**config.mk**
```make
export PLATFORM = ihp-sg13g2
export DESIGN_NAME = wb_conbus_arbiter
export DESIGN_NICKNAME = d
export VERILOG_FILES = /design/src/rtl/wb_conbus_arbiter.sv
export SDC_FILE = /design/constraint.sdc
export NUM_CORES = 1
export LEC_CHECK = 0
export ABC_AREA = 1
export BUFFER_PORTS_ARGS = -buffer_cell sg13g2_buf_1
export CAP_MARGIN = 0
export CORE_AREA = 25 25 88 91
export CTS_BUF_LIST = sg13g2_buf_4 sg13g2_buf_8
export CTS_CLUSTER_SIZE = 7
export DETAILED_ROUTE_END_ITERATION = 10
export DIE_AREA = 0 0 113 116
export PLACE_DENSITY = 0.68
export RECOVER_POWER = 25
export SYNTH_ARGS = -nofsm -noshare
export SYNTH_HDL_FRONTEND = slang
export SYNTH_SLANG_ARGS = --single-unit
```
**constraint.sdc**
```tcl
create_clock -name clk -period 1.8 [get_ports clk]
set_input_delay 0.09 -clock clk [delete_from_list [all_inputs] [get_ports clk]]
set_output_delay 0.09 -clock clk [all_outputs]
set_load 0.01 [all_outputs]
```
**src/rtl/wb_conbus_arbiter.sv**
```systemverilog
// wb_conbus_arbiter: round-robin Wishbone arbiter with a registered, always one-hot grant
module wb_conbus_arbiter #(
    parameter int NUM_MASTERS = 8
) (
    input  logic                   clk,
    input  logic                   rst,
    input  logic [NUM_MASTERS-1:0] reqs,
    output logic [NUM_MASTERS-1:0] gnt
);
    localparam int N = NUM_MASTERS;
    logic [N-1:0]   cur;
    logic [N-1:0]   nxt;
    logic [2*N-1:0] dbl;
    logic [2*N-1:0] base;
    logic [2*N-1:0] pick;
    // Doubling the request vector turns the circular search after the owner into a lowest-set-bit search from base.
    always_comb begin
        dbl  = {reqs, reqs};
        base = {{N{1'b0}}, cur} << 1;
        pick = dbl & ~(dbl - base);
        nxt  = |(reqs & cur) ? cur : |pick ? (pick[N-1:0] | pick[2*N-1:N]) : cur;
    end
    always_ff @(posedge clk or negedge rst)
        if (!rst) cur <= {{(N-1){1'b0}}, 1'b1} | N'(1);
        else      cur <= nxt;
    assign gnt = cur;
endmodule

```
# Yosys cells after proc, flatten, opt, wreduce, memory -nomap -nowiden
# Index checks and enable logic that the tools add are counted.
# op_classes
addsub	1
n_reduce_logical	3
bitwise	5
# op_table
operator	count
AND 16 bit	1
NOT 16 bit	1
OR reduction 16 bit	1
subtractor 16 x 9 -> 16 bit	1
AND 8 bit	1
bitwise OR 8 bit	1
OR reduction 8 bit	1
AND reduction 2 bit	1
NOT 1 bit	1
# totals
output_inout_bits	8
in_bits	10
register_bits	8
elab_cells	10

# Logic depth before layout (Yosys ltp)
# logic_depth
depth_word	5
depth_mapped	19
mapped_depth_nobuf	19

# Least setup slack after synthesis
# No wires, ideal clock.
# synth_timing
path_kind	flip-flop to flip-flop
startpoint	register cur[1], in the netlist gnt[1]
endpoint	register cur[5], in the netlist gnt[5]
setup_time_ns	0.118
n_path_buf	0
stages_incl_launch_ff	20
arrival_time_ns	1.357
required_ns	1.682
setup_slack_ns	0.324
period_less_slack_ns	1.476
cell_sequence	dfrbpq_1 -> inv_4 -> nor2_2 -> o21ai_1 -> nand2_2 -> nand2_2 -> nand2_2 -> nand2_2 -> nand3_1 -> nand2_2 -> nand2_2 -> nand2_1 -> a21oi_2 -> nor2_2 -> nand3_1 -> nor2_2 -> nand2_2 -> nand2_2 -> nand2_1 -> nand2_1
# synth_between
elab_chain_len	5
word_cells_on_any_way	9
classes_between	1 x add/sub; 5 x bitwise; 3 x reduce/logical
# synth_rtl
element	line_no	text
start: declaration	11	logic [N-1:0] cur;
start signal: assignment	24	if (!rst) cur <= {{(N-1){1'b0}}, 1'b1} | N'(1);
start signal: assignment	25	else cur <= nxt;
subtractor 16 x 9 -> 16 bit	20	pick = dbl & ~(dbl - base);
NOT 16 bit	20	
AND 16 bit	20	
OR reduction 16 bit	21	nxt = |(reqs & cur) ? cur : |pick ? (pick[N-1:0] | pick[2*N-1:N]) : cur;
AND reduction 2 bit (no line)	-	
# Parallel ways exist; a longest one is shown, timed or not.
# A chain may end at the register's enable or synchronous reset.

# Worst setup path after layout
# layout_timing
startpoint	register cur[1], in the netlist gnt[1]
endpoint	register cur[3], in the netlist gnt[3]
# Same word-level chain as after synthesis.

==> metrics <==
ANT cells 0; Slew headroom 91.4%; Fin Clk Skew 0.000180 ns; Initial Utilization 36.8%; drt first pass iters 4; Routed Antenna Nets 0; total CTS buffers 3; All-Layer GR Usage 3.44%; Seq cells post-synth 8; Core ar. 4010 um2; routed length on Metal3 1320 um; crit path kind flop to flop; Power Dens Cells 614 nW/um2; largest net degree at the start of global routing 9; Synth top area share 26.6%; placed insts 155; maxcap violations 0; Avg WL per Cell 19.5 um; Metal4 Wirelength 217 um; total gr overflow 0; Die H 116 um; Commonest cells post-synth 43 x nand2_1, 21 x inv_1, 13 x nand3_1; Tcrit/Tclk final 91.6%; Final setup violation count 0; Slew @ Worst Pin 0.215 ns; CTS tree built; number of cell rows 17; Die ar. 13100 um2; worst skew pair latency 0.16 ns; CP Max Fanout 5; Setup crit start kind flop; count leader, synth nand2_1; share of cells above drive strength 1 11.7%; die width 113 um; syn nets 147; Slew Viols, Final 0; mapped cell area 1480 um2; top post-synthesis cells by area dfrbpq_1 27%, nand2_1 21%, nand3_1 8.0%; Peak VDD IR 12700 uV; Mean Syn Cell Area 10.8 um2; Layout fillers 281; max frequency 606 MHz; clock sinks 8; number of global-route vias before repair 922; # DRC 0; GPL Wtd Cong 0.481; Min-Delay Path Class input pin to flop; setup TNS 0 ns; HPWL Detailed 2640 um; first-pass GRT wire length 5180 um; port bufs 17; max-fanout violation count 0; WHS 0.164 ns; outcome finished clean; Metal2 wire length 1640 um; final wirelength 3170 um; area leader, netlist dfrbpq_1; final hold vios 0; Clock Tree Buf Depth 2; clk root buf buf_4; max reg flops 8; total number of vias 951; minimum clock period 1.65 ns; TAP cells 0; area delta synth->final 14.4%; Reg clk slew, reported paths 0.03 ns; Iteration-0 DRC Markers 96; Worst EP required 1.85 ns; Worst EP arrival 1.70 ns; antenna violations before repair 0; RSZ-0062 raised after global routing false; Synth cell types 18; crit end category flop; H-tree Lvls 1; Pleak 146 nW; Yosys warnings 1; part of the Yosys area used for sequential elements 26.6%; Core Util, Final 42.1%; Mapped Cells 137; number of top-level pins 18; Final #Nets 175; Layout Cells excl Fill 163; Via density 5.83; top_reg_cell synth dfrbpq_1
==> layer usage <==
metal   global-route usage [%]  share of wire, %
Metal2                    8.93                52
Metal3                    5.21                42
Metal4                       0               6.8
Metal5                       0                 0
==> what timing repair did <==
item | CTS | global route
hold buffers | 0 | 0
setup buffers | 0 | 5
setup endpoints to repair | 0 | 8
resized for setup | 0 | 1
==> final timing paths <==
path | slack, ns | to | start | depth (start not counted)
min reg2reg | 0.33 | gnt[0] | gnt[0] | 2
max reg2reg | 0.15 | gnt[3] | gnt[1] | 19
min in group asynchronous | 0.27 | gnt[0] | rst | 1
min | 0.16 | gnt[7] | reqs[7] | 3
max in group asynchronous | 1.51 | gnt[7] | rst | 1
max | 0.15 | gnt[3] | gnt[1] | 19
==> critical path, stage by stage (launching register included) <==
cell      delay (ns)
dfrbpq_1        0.21
inv_4           0.04
nor2_2          0.03
o21ai_1         0.14
nand2_2         0.08
nand2_2         0.05
nand2_2         0.06
nand2_2         0.04
nand3_1         0.10
nand2_2         0.07
nand2_2         0.07
nand4_1         0.06
nand2_1         0.06
nand2_1         0.07
nand2_1         0.08
nor2_2          0.07
nand2_2         0.08
buf_1           0.10
nand3_1         0.05
nand2_1         0.06
==> layout make-up <==
class	instances	area [um2]	share of cell area, %
multi-input combinational	107	958	56.8
sequential	8	394	23.3
timing repair buffer	23	167	9.89
inverter	22	125	7.42
clock buffer	3	43.5	2.58
==> cell families after synthesis <==
| family | count (synthesis) | share of synthesized area [%] |
|---|---|---|
| flip-flops | 8 | 26.6 |
| buffers and inverters | 22 | 8.49 |
| AND/OR/NAND/NOR | 84 | 47.9 |
| XOR/XNOR | 5 | 4.92 |
| AO/OA/AOI/OAI | 18 | 12.2 |
==> where the power goes <==
group / switching [mW] / total, mW / internal (mW)
Combinational: 0.320 / 0.529 / 0.209
Sequential: 0.0634 / 0.407 / 0.343
Clock: 0.0390 / 0.100 / 0.0609
Total: 0.423 / 1.04 / 0.613
==> placed cells by master (no fill, tap or decap) <==
cell / count
a21oi_1: 7
a21oi_2: 2
a22oi_1: 3
buf_1: 23
buf_4: 3
dfrbpq_1: 7
dfrbpq_2: 1
inv_1: 21
inv_4: 1
nand2_1: 43
nand2_2: 8
nand2b_1: 3
nand3_1: 13
nand4_1: 4
nor2_1: 4
nor2_2: 4
nor2b_1: 3
nor3_1: 2
o21ai_1: 6
xnor2_1: 4
xor2_1: 1
==> per-stage QoR <==
step / instance area (um2) / setup slack (ns) / power (mW)
2_1_floorplan: 1480 / 0.324 / 0.774
3_3_place_gp: 1610 / 0.164 / 0.910
3_5_place_dp: 1610 / 0.111 / 0.919
4_1_cts: 1650 / 0.0945 / 1.02
5_1_grt: 1690 / 0.00247 / 1.13
6_report: 1690 / 0.151 / 1.04
Note: power is estimated with default switching activity, not from simulation.
